<file path="src/rtl/divider_loader_if.sv">
// Handshake and serial-shift signals between a target source and divider_loader.
interface divider_loader_if #(
    parameter int unsigned DATA_WIDTH = 32
);
    logic [DATA_WIDTH-1:0] target_value;
    logic                  target_valid;
    logic                  target_ready;
    logic                  load_done;
    logic                  load_error;
    logic                  sr_data;
    logic                  sr_data_clock;
    logic                  sr_div_data_enable;
    logic                  sr_div_data_reset;

    modport master (
        output target_value, target_valid,
        input  target_ready, load_done, load_error,
        input  sr_data, sr_data_clock, sr_div_data_enable, sr_div_data_reset
    );

    modport slave (
        input  target_value, target_valid,
        output target_ready, load_done, load_error,
        output sr_data, sr_data_clock, sr_div_data_enable, sr_div_data_reset
    );
endinterface

</file>
<file path="src/rtl/divider_loader.sv">
// Serially loads a divide target into a downstream shift register, MSB first.
// Optional macro LOADER_ZERO_GUARD_EN rejects targets below 2 with a load_error pulse.
module divider_loader #(
    parameter int unsigned DATA_WIDTH = 32,
    parameter int unsigned CLK_DIV    = 4
) (
    input logic             system_clock,
    input logic             external_reset,
    divider_loader_if.slave ldr
);
    localparam int unsigned     CntW      = $clog2(2 * CLK_DIV + 1);
    localparam int unsigned     BitW      = $clog2(DATA_WIDTH + 1);
    localparam logic [CntW-1:0] ClearLast = CntW'(CLK_DIV);
    localparam logic [CntW-1:0] LowLast   = CntW'(CLK_DIV - 1);
    localparam logic [CntW-1:0] BitLast   = CntW'(2 * CLK_DIV - 1);
    localparam logic [BitW-1:0] LastBit   = BitW'(DATA_WIDTH - 1);

    typedef enum logic [1:0] {StIdle, StClear, StShift, StDone} state_e;

    state_e                state_q;
    logic [CntW-1:0]       cnt_q;
    logic [BitW-1:0]       bit_q;
    logic [DATA_WIDTH-1:0] shift_q;
    logic                  ready_q;
    logic                  done_q;
    logic                  data_q;
    logic                  sclk_q;
    logic                  enable_q;
    logic                  clear_q;
`ifdef LOADER_ZERO_GUARD_EN
    logic                  error_q;
`endif

    always_ff @(posedge system_clock or posedge external_reset) begin
        if (external_reset) begin
            state_q  <= StIdle;
            cnt_q    <= '0;
            bit_q    <= '0;
            shift_q  <= '0;
            ready_q  <= 1'b1;
            done_q   <= 1'b0;
            data_q   <= 1'b0;
            sclk_q   <= 1'b0;
            enable_q <= 1'b0;
            clear_q  <= 1'b0;
`ifdef LOADER_ZERO_GUARD_EN
            error_q  <= 1'b0;
`endif
        end else begin
            done_q <= 1'b0;
`ifdef LOADER_ZERO_GUARD_EN
            error_q <= 1'b0;
`endif
            unique case (state_q)
                StIdle: begin
                    if (ldr.target_valid && ready_q) begin
                        shift_q <= ldr.target_value;
                        cnt_q   <= '0;
                        ready_q <= 1'b0;
                        state_q <= StClear;
`ifdef LOADER_ZERO_GUARD_EN
                        error_q <= (ldr.target_value < DATA_WIDTH'(2));
`endif
                    end
                end
                StClear: begin
                    // First CLEAR cycle is the capture slot; the clear pulse follows it.
                    if (cnt_q == ClearLast) begin
                        clear_q  <= 1'b0;
                        enable_q <= 1'b1;
                        data_q   <= shift_q[DATA_WIDTH-1];
                        shift_q  <= shift_q << 1;
                        cnt_q    <= '0;
                        bit_q    <= '0;
                        state_q  <= StShift;
                    end else begin
                        clear_q <= 1'b1;
                        cnt_q   <= cnt_q + 1'b1;
                    end
`ifdef LOADER_ZERO_GUARD_EN
                    if (error_q) begin
                        clear_q <= 1'b0;
                        cnt_q   <= '0;
                        ready_q <= 1'b1;
                        state_q <= StIdle;
                    end
`endif
                end
                StShift: begin
                    if (cnt_q == BitLast) begin
                        sclk_q <= 1'b0;
                        cnt_q  <= '0;
                        if (bit_q == LastBit) begin
                            enable_q <= 1'b0;
                            data_q   <= 1'b0;
                            done_q   <= 1'b1;
                            state_q  <= StDone;
                        end else begin
                            data_q  <= shift_q[DATA_WIDTH-1];
                            shift_q <= shift_q << 1;
                            bit_q   <= bit_q + 1'b1;
                        end
                    end else begin
                        if (cnt_q == LowLast) sclk_q <= 1'b1;
                        cnt_q <= cnt_q + 1'b1;
                    end
                end
                StDone: begin
                    ready_q <= 1'b1;
                    state_q <= StIdle;
                end
                default: state_q <= StIdle;
            endcase
        end
    end

    assign ldr.target_ready       = ready_q;
    assign ldr.load_done          = done_q;
    assign ldr.sr_data            = data_q;
    assign ldr.sr_data_clock      = sclk_q;
    assign ldr.sr_div_data_enable = enable_q;
    assign ldr.sr_div_data_reset  = clear_q;
`ifdef LOADER_ZERO_GUARD_EN
    assign ldr.load_error         = error_q;
`else
    assign ldr.load_error         = 1'b0;
`endif
endmodule
</file>
<file path="src/flat_wrapper.sv">
// flat-port wrapper written by rule: the top's interface ports become plain ports
module divider_loader_flat 
#(
    parameter int unsigned DATA_WIDTH = 32,
    parameter int unsigned CLK_DIV    = 4
)
  (system_clock, external_reset, ldr_target_value, ldr_target_valid, ldr_target_ready, ldr_load_done, ldr_load_error, ldr_sr_data, ldr_sr_data_clock, ldr_sr_div_data_enable, ldr_sr_div_data_reset);
  divider_loader_if #(.DATA_WIDTH(DATA_WIDTH)) ldr_i ();
  input logic system_clock;
  input logic external_reset;
  input wire logic [$bits(ldr_i.target_value)-1:0] ldr_target_value;
  input wire logic [$bits(ldr_i.target_valid)-1:0] ldr_target_valid;
  output wire logic [$bits(ldr_i.target_ready)-1:0] ldr_target_ready;
  output wire logic [$bits(ldr_i.load_done)-1:0] ldr_load_done;
  output wire logic [$bits(ldr_i.load_error)-1:0] ldr_load_error;
  output wire logic [$bits(ldr_i.sr_data)-1:0] ldr_sr_data;
  output wire logic [$bits(ldr_i.sr_data_clock)-1:0] ldr_sr_data_clock;
  output wire logic [$bits(ldr_i.sr_div_data_enable)-1:0] ldr_sr_div_data_enable;
  output wire logic [$bits(ldr_i.sr_div_data_reset)-1:0] ldr_sr_div_data_reset;
  assign ldr_i.target_value = ldr_target_value;
  assign ldr_i.target_valid = ldr_target_valid;
  assign ldr_target_ready = ldr_i.target_ready;
  assign ldr_load_done = ldr_i.load_done;
  assign ldr_load_error = ldr_i.load_error;
  assign ldr_sr_data = ldr_i.sr_data;
  assign ldr_sr_data_clock = ldr_i.sr_data_clock;
  assign ldr_sr_div_data_enable = ldr_i.sr_div_data_enable;
  assign ldr_sr_div_data_reset = ldr_i.sr_div_data_reset;
  divider_loader #(.DATA_WIDTH(DATA_WIDTH), .CLK_DIV(CLK_DIV)) u_core (.system_clock(system_clock), .external_reset(external_reset), .ldr(ldr_i));
endmodule
</file>
<file path="config.mk">
export PLATFORM = ihp-sg13g2
export DESIGN_NAME = divider_loader_flat
export DESIGN_NICKNAME = d
export VERILOG_FILES = /design/src/rtl/divider_loader_if.sv /design/src/rtl/divider_loader.sv /design/src/flat_wrapper.sv
export SDC_FILE = /design/constraint.sdc
export NUM_CORES = 1
export LEC_CHECK = 0
export CAP_MARGIN = 10
export CORE_MARGIN = 17
export CORE_UTILIZATION = 50
export CTS_BUF_LIST = sg13g2_buf_2
export DETAILED_ROUTE_END_ITERATION = 10
export DONT_BUFFER_PORTS = 1
export PLACE_DENSITY = 0.68
export SYNTH_ARGS = -nofsm -noshare
export SYNTH_HDL_FRONTEND = slang
export SYNTH_SLANG_ARGS = --single-unit
</file>
<file path="constraint.sdc">
create_clock -name system_clock -period 2.7 [get_ports system_clock]
set_input_delay 0.27 -clock system_clock [delete_from_list [all_inputs] [get_ports system_clock]]
set_output_delay 0.27 -clock system_clock [all_outputs]
set_load 0.1 [all_outputs]
</file>
* Word-level counts from Yosys, hierarchy flattened
Cells that the tools add are included.
Cells by class: $add $sub $neg 2, equality and inequality tests 12, multiplexer cells 34, reductions and logical operators 14
Operators with widths (count):
- 2-to-1 mux 32 bit | 4
- case mux 32 bit (3 select lines) | 1
- 2-to-1 mux 6 bit | 3
- 2-to-1 mux 1 bit | 13
- 2-to-1 mux 4 bit | 3
- case mux 4 bit (3 select lines) | 1
- case mux 6 bit (2 select lines) | 1
- AND reduction 4 bit | 3
- == test 4 x 3 -> 1 bit, second input constant | 2
- 2-to-1 mux 2 bit | 4
- != test 2 x 1 -> 1 bit, second input constant | 4
- case mux 2 bit (4 select lines) | 1
- adder 6 x 1 -> 6 bit, second input constant | 1
- == test 6 x 5 -> 1 bit, second input constant | 1
- case mux 1 bit (2 select lines) | 3
- AND reduction 2 bit | 3
- nonzero test 2 bit | 3
- AND reduction 5 bit | 1
- adder 4 x 1 -> 4 bit, second input constant | 1
- == test 2 bit, second input constant | 2
- == test 4 x 2 -> 1 bit, second input constant | 1
- AND reduction 3 bit | 1
- nonzero test 3 bit | 1
- == test 2 x 1 -> 1 bit, second input constant | 1
- 3 further kinds | 3
Word-level totals: register bits after elaboration 50, input port bits 35, output and inout port bits 7, word-level logic and storage cells 72

* Longest topological paths before layout
Gate-level depths: netlist of run 1.
word-level depth 4, depth in mapped cells 7, gate-level depth less buffers 5

* Worst setup path before layout of run 1
OpenSTA, ideal clock, no wires.
path type reg2reg, start reg u_core.cnt_q[0], end reg u_core.shift_q[10], setup time 0.122 ns, data arrival time 1.031 ns, data required time 2.578 ns, slack 1.547 ns, stages on the path, launching flop included 8, buffers on the path 2, clock period less this slack 1.153 ns, cells stage by stage dfrbpq_1 -> and2_2 -> buf_8 -> mux2_1 -> nand2_2 -> a21oi_2 -> buf_8 -> mux2_1
Between the ends: longest elaborated chain between the ends 3, elaborated cells on any way between the ends 5, classes of those cells 4 x eq/ne; 1 x reduce/logical
Ends and longest elaborated chain:
- start: declaration | line divider_loader.sv:21 | logic [CntW-1:0] cnt_q;
- start signal: assignment | line divider_loader.sv:78 | cnt_q <= cnt_q + 1'b1;
- start signal: assignment | line divider_loader.sv:105 | cnt_q <= cnt_q + 1'b1;
- == test 4 x 3 -> 1 bit, on equally long branches | line divider_loader.sv:90, divider_loader.sv:68
- != test 2 x 1 -> 1 bit (no source line)
- AND reduction 5 bit (no source line) (*)
- end signal: assignment | line divider_loader.sv:57 | shift_q <= ldr.target_value;
- end signal: assignment | line divider_loader.sv:72 | shift_q <= shift_q << 1;
- end signal: assignment | line divider_loader.sv:100 | shift_q <= shift_q << 1;
- end: declaration | line divider_loader.sv:23 | logic [DATA_WIDTH-1:0] shift_q;
Every way passes the cells marked *; elsewhere a longest branch is shown, timed or not. A chain may end at the register's enable or synchronous reset.

* Final worst setup path of run 1
start reg u_core.state_q[1], end reg u_core.shift_q[15]
Between the ends: longest elaborated chain between the ends 3, elaborated cells on any way between the ends 10, classes of those cells 6 x eq/ne; 1 x mux; 3 x reduce/logical
Ends and longest elaborated chain:
- start: declaration | line divider_loader.sv:20 | state_e state_q;
- start signal: assignment | line divider_loader.sv:36 | state_q <= StIdle;
- start signal: assignment | line divider_loader.sv:60 | state_q <= StClear;
- start signal: assignment | line divider_loader.sv:75 | state_q <= StShift;
- == test 2 bit (tied with other cells) | line divider_loader.sv:54 | unique case (state_q)
- != test 2 bit (no source line) (tied with other cells)
- AND reduction 5 bit (no source line)
Several ways; a longest one is shown, not always the timed one.

==> results.toml, run 1 <==
[clock_tree]
cts_sinks = 50
cts_resized = 0
clock_latency_ns = 0.27
clock_path_buffers = 2
cts_root_buf = "buf_2"
postCtsSetupBuffers = 0
cts_max_level = 3
ctsHoldBuffers = 0
cts-buffers-inserted = 9
clk_pin_slew_worst_paths_ns = 0.08
tritoncts = "done"

[grt]
first_global_vias = 1809
gr-total-overflow = 0
grt_pass1_wl_um = 11400
grt_max_degree = 9
grtUsageTotal = 0.0587
antenna_found_initial = 0

[setup_path]
required_ns = 2.86
crit_top_cell = "buf_1"
crit_arrival_ns = 1.89
worstSetupStartpointType = "register"
slowest_stage = "dfrbpq_1"
critPathMaxFanout = 8
crit_type = "reg2reg"
critical_path.cell_chain = "buf_1 -> inv_2 -> nand2_2 -> nand2_2 -> buf_1 -> buf_1 -> buf_1 -> mux2_2 -> mux2_1"
cpPeakStageDelay_ns = 0.24
reg2regPathDepth = 9
worstSetupEndpointType = "register"

[logic_synthesis]
syn_inst = 230
ys_seq_area_frac = 0.512
yosysUniqueCellTypes = 31
avgSynthCellArea_um2 = 20.8
syn_nets = 265
synth_seq_cells = 50
yosys_most_used_dff = "dfrbpq_1"
syn_area_mm2 = 0.00478
yosysWarningCount = 1

[pwr]
cellPowerDensity_mw_per_mm2 = 626
power.switching_uw = 804
intPower_mw = 2.23
ir_drop_v = 0.00367
p_leak_nw = 300
p_clk_frac = 0.076
pwr-share-seq = 0.546
pwr-share-comb = 0.378
switching_share = 0.265

[job]
drv_cap = 0

[floorplanning]
num_io_pins = 42
dieArea_mm2 = 0.0174
coreArea_mm2 = 0.00921
std_cell_rows = 25
die_x_um = 132
nWellTaps = 0
start_util = 0.520
die_y_um = 132

[timing]
fanout_violations = 0
tightest_slew_ns = 0.459
fin_skew_ns = 0.0100
slew_violations = 0
hold_viol = 0
finalCritPeriodShare = 0.641
fin_crit_ns = 1.73
finalSetupViolations = 0
fmax_mhz = 577
tns_ns = 0
worst_slack_ns = 0.968
relSlewSlack = 0.817
rsz0062_at_grt = "no"

[route]
route.antenna.remaining_nets = 0
drtIter0Drc = 102
drc = 0
vias_per_cell = 6.45
firstDrtPassIters = 4
routed-via-count = 1631
wire_per_inst_um = 27.3
wl_um = 6900

[placed_design]
io_buffers = 0
dp_slack_ns = 0.973
detailed_place_hpwl_um = 5370
gp_congestion = 0.498

[outcome]
status = "complete, no violations"

[layout]
drive_gt1_frac = 0.119
syn_to_final_growth_pct = 1.14
fin_nets = 284
diodes = 0

[min_path]
hp-class = "in2reg"
whs_path_depth = 2
-- sequential cells by signal, indices dropped and copies added (netlist names), 2 cells and up --
name	cells
u_core.shift_q	32
u_core.bit_q	6
u_core.state_q	2
u_core.cnt_q	4
-- routing by layer --
metal,wire (um),vias to the layer above,global-route usage
Metal4,55,0,0
Metal3,3480,10,0.101
Metal5,0,-,0
Metal2,3360,740,0.139
Metal1,-,881,-
-- cells by family after synthesis --
group                  synth area share
muxes                             0.258
and+or+nand+nor                   0.104
DFF                               0.512
AOI/OAI and AO/OA                0.0644
buffers and inverters            0.0599
other                           0.00152
-- power groups by stage --
stage	sequential [mW]	clock (mW)	combinational, mW
finish	1.65	0.230	1.15
global route	1.69	0.266	1.26
CTS	1.66	0.236	1.16
detailed placement	1.67	0	1.17
global placement	1.68	0	1.14
floorplan	1.63	0	1.13
-- final timing paths --
path	start	to	slack, ns
worst max register to register	u_core.state_q[1]	u_core.shift_q[15]	0.97
worst min register to register	u_core.bit_q[5]	u_core.bit_q[5]	0.30
worst min-delay path	ldr_target_value[0]	u_core.shift_q[0]	0.11
min in group asynchronous	external_reset	u_core.shift_q[13]	0.29
worst max-delay path	u_core.state_q[1]	u_core.shift_q[15]	0.97
max in group asynchronous	external_reset	u_core.shift_q[24]	1.77
-- cell usage in the layout (no fill, tap or decap), drive strengths merged, types with 2 or more instances in the layout --
master / instances
nand2: 16
nand3: 8
nand2b: 6
nor2b: 6
o21ai: 12
mux2: 67
dfrbpq: 50
and2: 2
a22oi: 5
buf: 31
inv: 18
nor3: 4
a21oi: 11
a21o: 2
nor2: 9
-- area by class of cell --
type,instances,area (um^2)
fillers,499,4370
flip-flops and latches,50,2450
multi-input cells,153,2040
repair buffers,22,160
clock buffers,9,81.6
inverters,12,67.1
clock inverters,6,32.7
tie cells,1,7.26
-- synth_stat cells (2+ instances only) --
| cell | number | area share |
|---|---|---|
| nand3_1 | 8 | 0.015 |
| nor3_1 | 4 | 0.0076 |
| buf_2 | 3 | 0.0057 |
| inv_1 | 11 | 0.013 |
| nor2b_1 | 3 | 0.0057 |
| buf_4 | 2 | 0.0061 |
| a22oi_1 | 5 | 0.011 |
| nor2b_2 | 3 | 0.0080 |
| nor2_1 | 9 | 0.014 |
| mux2_1 | 56 | 0.21 |
| a21oi_1 | 10 | 0.019 |
| dfrbpq_1 | 50 | 0.51 |
| nand2b_1 | 5 | 0.0095 |
| buf_1 | 3 | 0.0046 |
| nand2_1 | 13 | 0.020 |
| buf_8 | 6 | 0.030 |
| mux2_2 | 11 | 0.046 |
| o21ai_1 | 12 | 0.023 |
| a21o_1 | 2 | 0.0053 |
| nand2_2 | 3 | 0.0068 |
-- critical path, delay by kind of cell, from the launching register on --
family,cells,cell delay (ns)
multiplexers,2,0.34
buffers and inverters,5,0.88
AND/OR/NAND/NOR,2,0.15
flip-flops,1,0.24
-- metrics by stage --
stage / cells / hold WS (ns) / total power [mW] / area, um^2 / utilization
2_1_floorplan: 230 / 0.256 / 2.76 / 4780 / -
3_3_place_gp: 238 / 0.267 / 2.82 / 4720 / 0.513
3_5_place_dp: 238 / 0.273 / 2.84 / 4720 / 0.513
4_1_cts: 253 / 0.115 / 3.06 / 4840 / 0.526
5_1_grt: 253 / 0.0906 / 3.21 / 4840 / 0.526
6_report: 253 / 0.112 / 3.03 / 4840 / 0.526
Note: power is estimated with default switching activity, not from simulation.
==> run 2, diff against run 1 <==
- clock period: 2.7 -> 1.6 ns (I/O delays scaled with it)
==> run 2 against run 1 <==
Effect of this change:
- critical path type unchanged
- via count increased by 1.8%
- worst hold slack got worse by 0.010 ns
- clock skew decreased by 0.0038 ns
- highest routed layer unchanged
- largest power group unchanged
- sequential cell count unchanged
==> results.toml, run 2 (synthesized netlist as in run 1, its figures left out) <==
[floorplanning]
die_y_um = 132
coreArea_mm2 = 0.00921
dieArea_mm2 = 0.0174
nWellTaps = 0
num_io_pins = 42
die_x_um = 132
std_cell_rows = 25
start_util = 0.520

[placed_design]
dp_slack_ns = 0.231
gp_congestion = 0.522
io_buffers = 0
detailed_place_hpwl_um = 5390

[layout]
fin_nets = 294
layout.cells.most_common = "mux2_1"
regMostFlops = "u_core.shift_q"
final_cell_mix = "56 x mux2_1, 50 x dfrbpq_1, 28 x buf_1, 17 x inv_1, 13 x nand2_1"
syn_to_final_growth_pct = 3.11
fillCellCount = 503
final_core_util = 0.536
top_regs = "u_core.shift_q (32), u_core.bit_q (6), u_core.cnt_q (4)"
drive_gt1_frac = 0.122
diodes = 0
largest_reg_flops = 32

[route]
wl_metal3_um = 3390
route.antenna.remaining_nets = 0
vias_per_cell = 6.32
drtIter0Drc = 130
dr_wl_metal4_um = 49
firstDrtPassIters = 6
wl_um = 6950
wire_per_inst_um = 26.4
routed-via-count = 1661
wl_metal2_um = 3510
top_layer_used = "Metal4"
drc = 0

[grt]
grtUsageTotal = 0.0580
gr-total-overflow = 0
first_global_vias = 1823
grt_pass1_wl_um = 11300
antenna_found_initial = 0
grt_max_degree = 9

[clock_tree]
cts_resized = 0
tritoncts = "done"
clock_path_buffers = 2
cts_sinks = 50
cts-buffers-inserted = 9
cts_max_level = 3
cts_root_buf = "buf_2"
clock_latency_ns = 0.26
clk_pin_slew_worst_paths_ns = 0.08

[timing]
tightest_slew_ns = 0.424
fin_crit_ns = 1.38
slew_violations = 0
hold_viol = 0
fmax_mhz = 726
rsz0062_at_grt = "no"
whs_ns = 0.101
fin_skew_ns = 0.00620
finalCritPeriodShare = 0.861
fanout_violations = 0
tns_ns = 0
worst_slack_ns = 0.222
relSlewSlack = 0.831
finalSetupViolations = 0

[setup_path]
critPathMaxFanout = 8
required_ns = 1.75
worstSetupEndpointType = "register"
crit_start = "u_core.state_q[1]"
crit_type = "reg2reg"
worstSetupStartpointType = "register"
reg2reg_from = "u_core.state_q[1]"
crit_arrival_ns = 1.53

[pwr]
cellPowerDensity_mw_per_mm2 = 1040
intPower_mw = 3.79
p_clk_frac = 0.074
finalPower_mw = 5.15
power.switching_mw = 1.37
ir_drop_v = 0.0101
pwr-share-seq = 0.515
p_leak_nw = 293
pwr-share-comb = 0.411
switching_share = 0.265

[job]
drv_cap = 0

[outcome]
status = "complete, no violations"

[min_path]
hp-class = "in2async"
-- run 2: final cells by class --
type | count | area, um^2 | share of cell area
multi-input cells | 153 | 2040 | 0.414
inverters | 12 | 67.1 | 0.0136
flip-flops and latches | 50 | 2450 | 0.497
tie cells | 1 | 7.26 | 0.00147
clock buffers | 9 | 81.6 | 0.0166
clock inverters | 6 | 32.7 | 0.00662
repair buffers | 32 | 254 | 0.0515
-- run 2: metal layers --
layer   up-vias  global-route usage
Metal5        -                   0
Metal4        0                   0
Metal3       14              0.0984
Metal2      747               0.138
Metal1      900                   -
-- run 2: stage by stage --
stage,instances,cell area [um^2]
floorplan,230,4780
finish,263,4930
CTS,261,4900
global placement,246,4790
detailed placement,246,4790
global route,263,4930
-- run 2: what timing repair did --
item                      4_1_cts  5_1_grt
hold buffers                    0        2
hold endpoints to repair        0        2
setup buffers                   0        0
-- run 2: power by group through the flow --
stage | logic, mW | clock network [mW] | registers [mW]
after floorplan | 1.91 | 0 | 2.75
after detailed placement | 2.14 | 0 | 2.69
after global routing | 2.30 | 0.441 | 2.70
after global placement | 2.09 | 0 | 2.69
after CTS | 2.13 | 0.390 | 2.66
final | 2.12 | 0.380 | 2.66
-- run 2: worst paths after layout --
check | endpoint | slack, ns | cells after the start
max | u_core.shift_q[28] | 0.22 | 7
min | u_core.shift_q[12] | 0.10 | 1
max reg2reg | u_core.shift_q[28] | 0.22 | 7
min reg2reg | u_core.bit_q[5] | 0.29 | 2
max in group asynchronous | u_core.shift_q[27] | 1.01 | 3
min in group system_clock | u_core.shift_q[0] | 0.10 | 3
-- run 2: worst max-delay path: stages, from the launching register on --
cell	delay, ns
dfrbpq_1	0.29
buf_1	0.18
nor2_1	0.09
nand2_1	0.06
nand3_1	0.10
a21oi_2	0.15
buf_1	0.20
mux2_1	0.19
==> run 3, diff against run 2 <==
- RECOVER_POWER: default -> 100
==> run 3 against run 2 <==
Effect of this change:
- non-clock buffer count stayed put
- die area stayed put
- combinational power hardly changed
- global-route usage stayed put
- maximum frequency is 0.14% lower
- count of clock-buffer cells in the layout stayed put
- sequential share of layout area is 0.091 points higher
- register-to-register slack hardly changed
- clock skew hardly changed
- largest power group unchanged
==> results.toml, run 3 (synthesized netlist as in run 1, its figures left out) <==
[route]
wl_um = 6960
vias_per_cell = 6.32
top_layer_used = "Metal4"
drc = 0
firstDrtPassIters = 6
route.antenna.remaining_nets = 0
routed-via-count = 1662
dr_wl_metal4_um = 52
wire_per_inst_um = 26.5
wl_metal2_um = 3520
drtIter0Drc = 130
wl_metal3_um = 3390

[floorplanning]
start_util = 0.520
std_cell_rows = 25
num_io_pins = 42
dieArea_mm2 = 0.0174
die_x_um = 132
nWellTaps = 0
die_y_um = 132
coreArea_mm2 = 0.00921

[setup_path]
regToRegSetupSlack_ns = 0.22
worstSetupStartpointType = "register"
required_ns = 1.75
worstSetupEndpointType = "register"
crit_arrival_ns = 1.53
crit_type = "reg2reg"
critPathMaxFanout = 8

[grt]
gr-total-overflow = 0
grt_max_degree = 9
grtUsageTotal = 0.0580
first_global_vias = 1823
grt_pass1_wl_um = 11300
antenna_found_initial = 0

[timing]
relSlewSlack = 0.831
tns_ns = 0
finalCritPeriodShare = 0.863
fmax_mhz = 725
tightest_slew_ns = 0.424
fanout_violations = 0
hold_viol = 0
slew_violations = 0
fin_skew_ns = 0.00625
fin_crit_ns = 1.38
finalSetupViolations = 0
rsz0062_at_grt = "no"

[clock_tree]
cts-buffers-inserted = 9
cts_max_level = 3
clk_pin_slew_worst_paths_ns = 0.08
clock_path_buffers = 2
cts_sinks = 50
cts_resized = 0
ctsHoldBuffers = 0
tritoncts = "done"
clock_latency_ns = 0.26
cts_root_buf = "buf_2"
postCtsSetupBuffers = 0

[layout]
top_regs = "u_core.shift_q (32), u_core.bit_q (6), u_core.cnt_q (4)"
regMostFlops = "u_core.shift_q"
diodes = 0
fin_nets = 294
largest_reg_flops = 32
syn_to_final_growth_pct = 2.92
drive_gt1_frac = 0.110
layout.cells.most_common = "mux2_1"
final_cell_mix = "56 x mux2_1, 50 x dfrbpq_1, 28 x buf_1, 17 x inv_1, 13 x nand2_1"

[placed_design]
io_buffers = 0
gp_congestion = 0.522
detailed_place_hpwl_um = 5390

[pwr]
intPower_mw = 3.78
p_leak_nw = 293
finalPower_mw = 5.14
switching_share = 0.266
ir_drop_v = 0.0101
power.switching_mw = 1.37
pwr-share-seq = 0.516
pwr-share-comb = 0.410
cellPowerDensity_mw_per_mm2 = 1040
p_clk_frac = 0.074

[job]
drv_cap = 0

[min_path]
hp-class = "in2async"

[outcome]
status = "complete, no violations"
run 3: cell count changes in the layout (fill, tap and decap cells not counted):
cell | before | now
and2_2 | 1 | 0
and2_1 | 1 | 2
nor2b_2 | 3 | 1
nor2b_1 | 3 | 5
run 3: metal layers:
layer	track usage	vias to the layer above
Metal1	-	900
Metal2	0.138	746
Metal3	0.0984	16
Metal4	0	0
Metal5	0	-
run 3: critical path, cell delays in order, from the launching register on:
cell and delay (ns):
dfrbpq_1 0.29, buf_1 0.18, nor2_1 0.09, nand2_1 0.06, nand3_1 0.10, a21oi_2 0.15, buf_1 0.20, mux2_1 0.19
run 3: final timing paths:
kind / from / endpoint / cells past startpoint
worst max register to register: u_core.state_q[1] / u_core.shift_q[28] / 7
worst min-delay path: external_reset / u_core.shift_q[12] / 1
min in group system_clock: ldr_target_valid / u_core.shift_q[0] / 3
worst max-delay path: u_core.state_q[1] / u_core.shift_q[28] / 7
worst min register to register: u_core.bit_q[5] / u_core.bit_q[5] / 2
max in group asynchronous: external_reset / u_core.shift_q[27] / 3
run 3: cell type report:
| cell class | count | area, um^2 |
|---|---|---|
| inverter | 12 | 67.1 |
| fill | 504 | 4280 |
| timing repair buffer | 32 | 254 |
| clock inverter | 6 | 32.7 |
| clock buffer | 9 | 81.6 |
| tie | 1 | 7.26 |
| sequential | 50 | 2450 |
| multi-input combinational | 153 | 2030 |
run 3: through the flow:
stage	worst slack [ns]	hold WS (ns)	utilization	instances	instance area, um^2
finish	0.220	0.101	0.535	263	4920
detailed placement	0.231	0.273	0.520	246	4790
CTS	0.206	0.00653	0.532	261	4900
floorplan	0.358	0.256	-	230	4780
global placement	0.299	0.271	0.520	246	4790
global route	0.0623	0.0804	0.535	263	4920
run 3: power groups by stage:
| stage | Clock, mW | Combinational (mW) | Sequential, mW |
|---|---|---|---|
| 2_1_floorplan | 0 | 1.91 | 2.75 |
| 3_3_place_gp | 0 | 2.09 | 2.69 |
| 3_5_place_dp | 0 | 2.14 | 2.69 |
| 4_1_cts | 0.390 | 2.13 | 2.66 |
| 5_1_grt | 0.441 | 2.29 | 2.70 |
| 6_report | 0.381 | 2.11 | 2.66 |
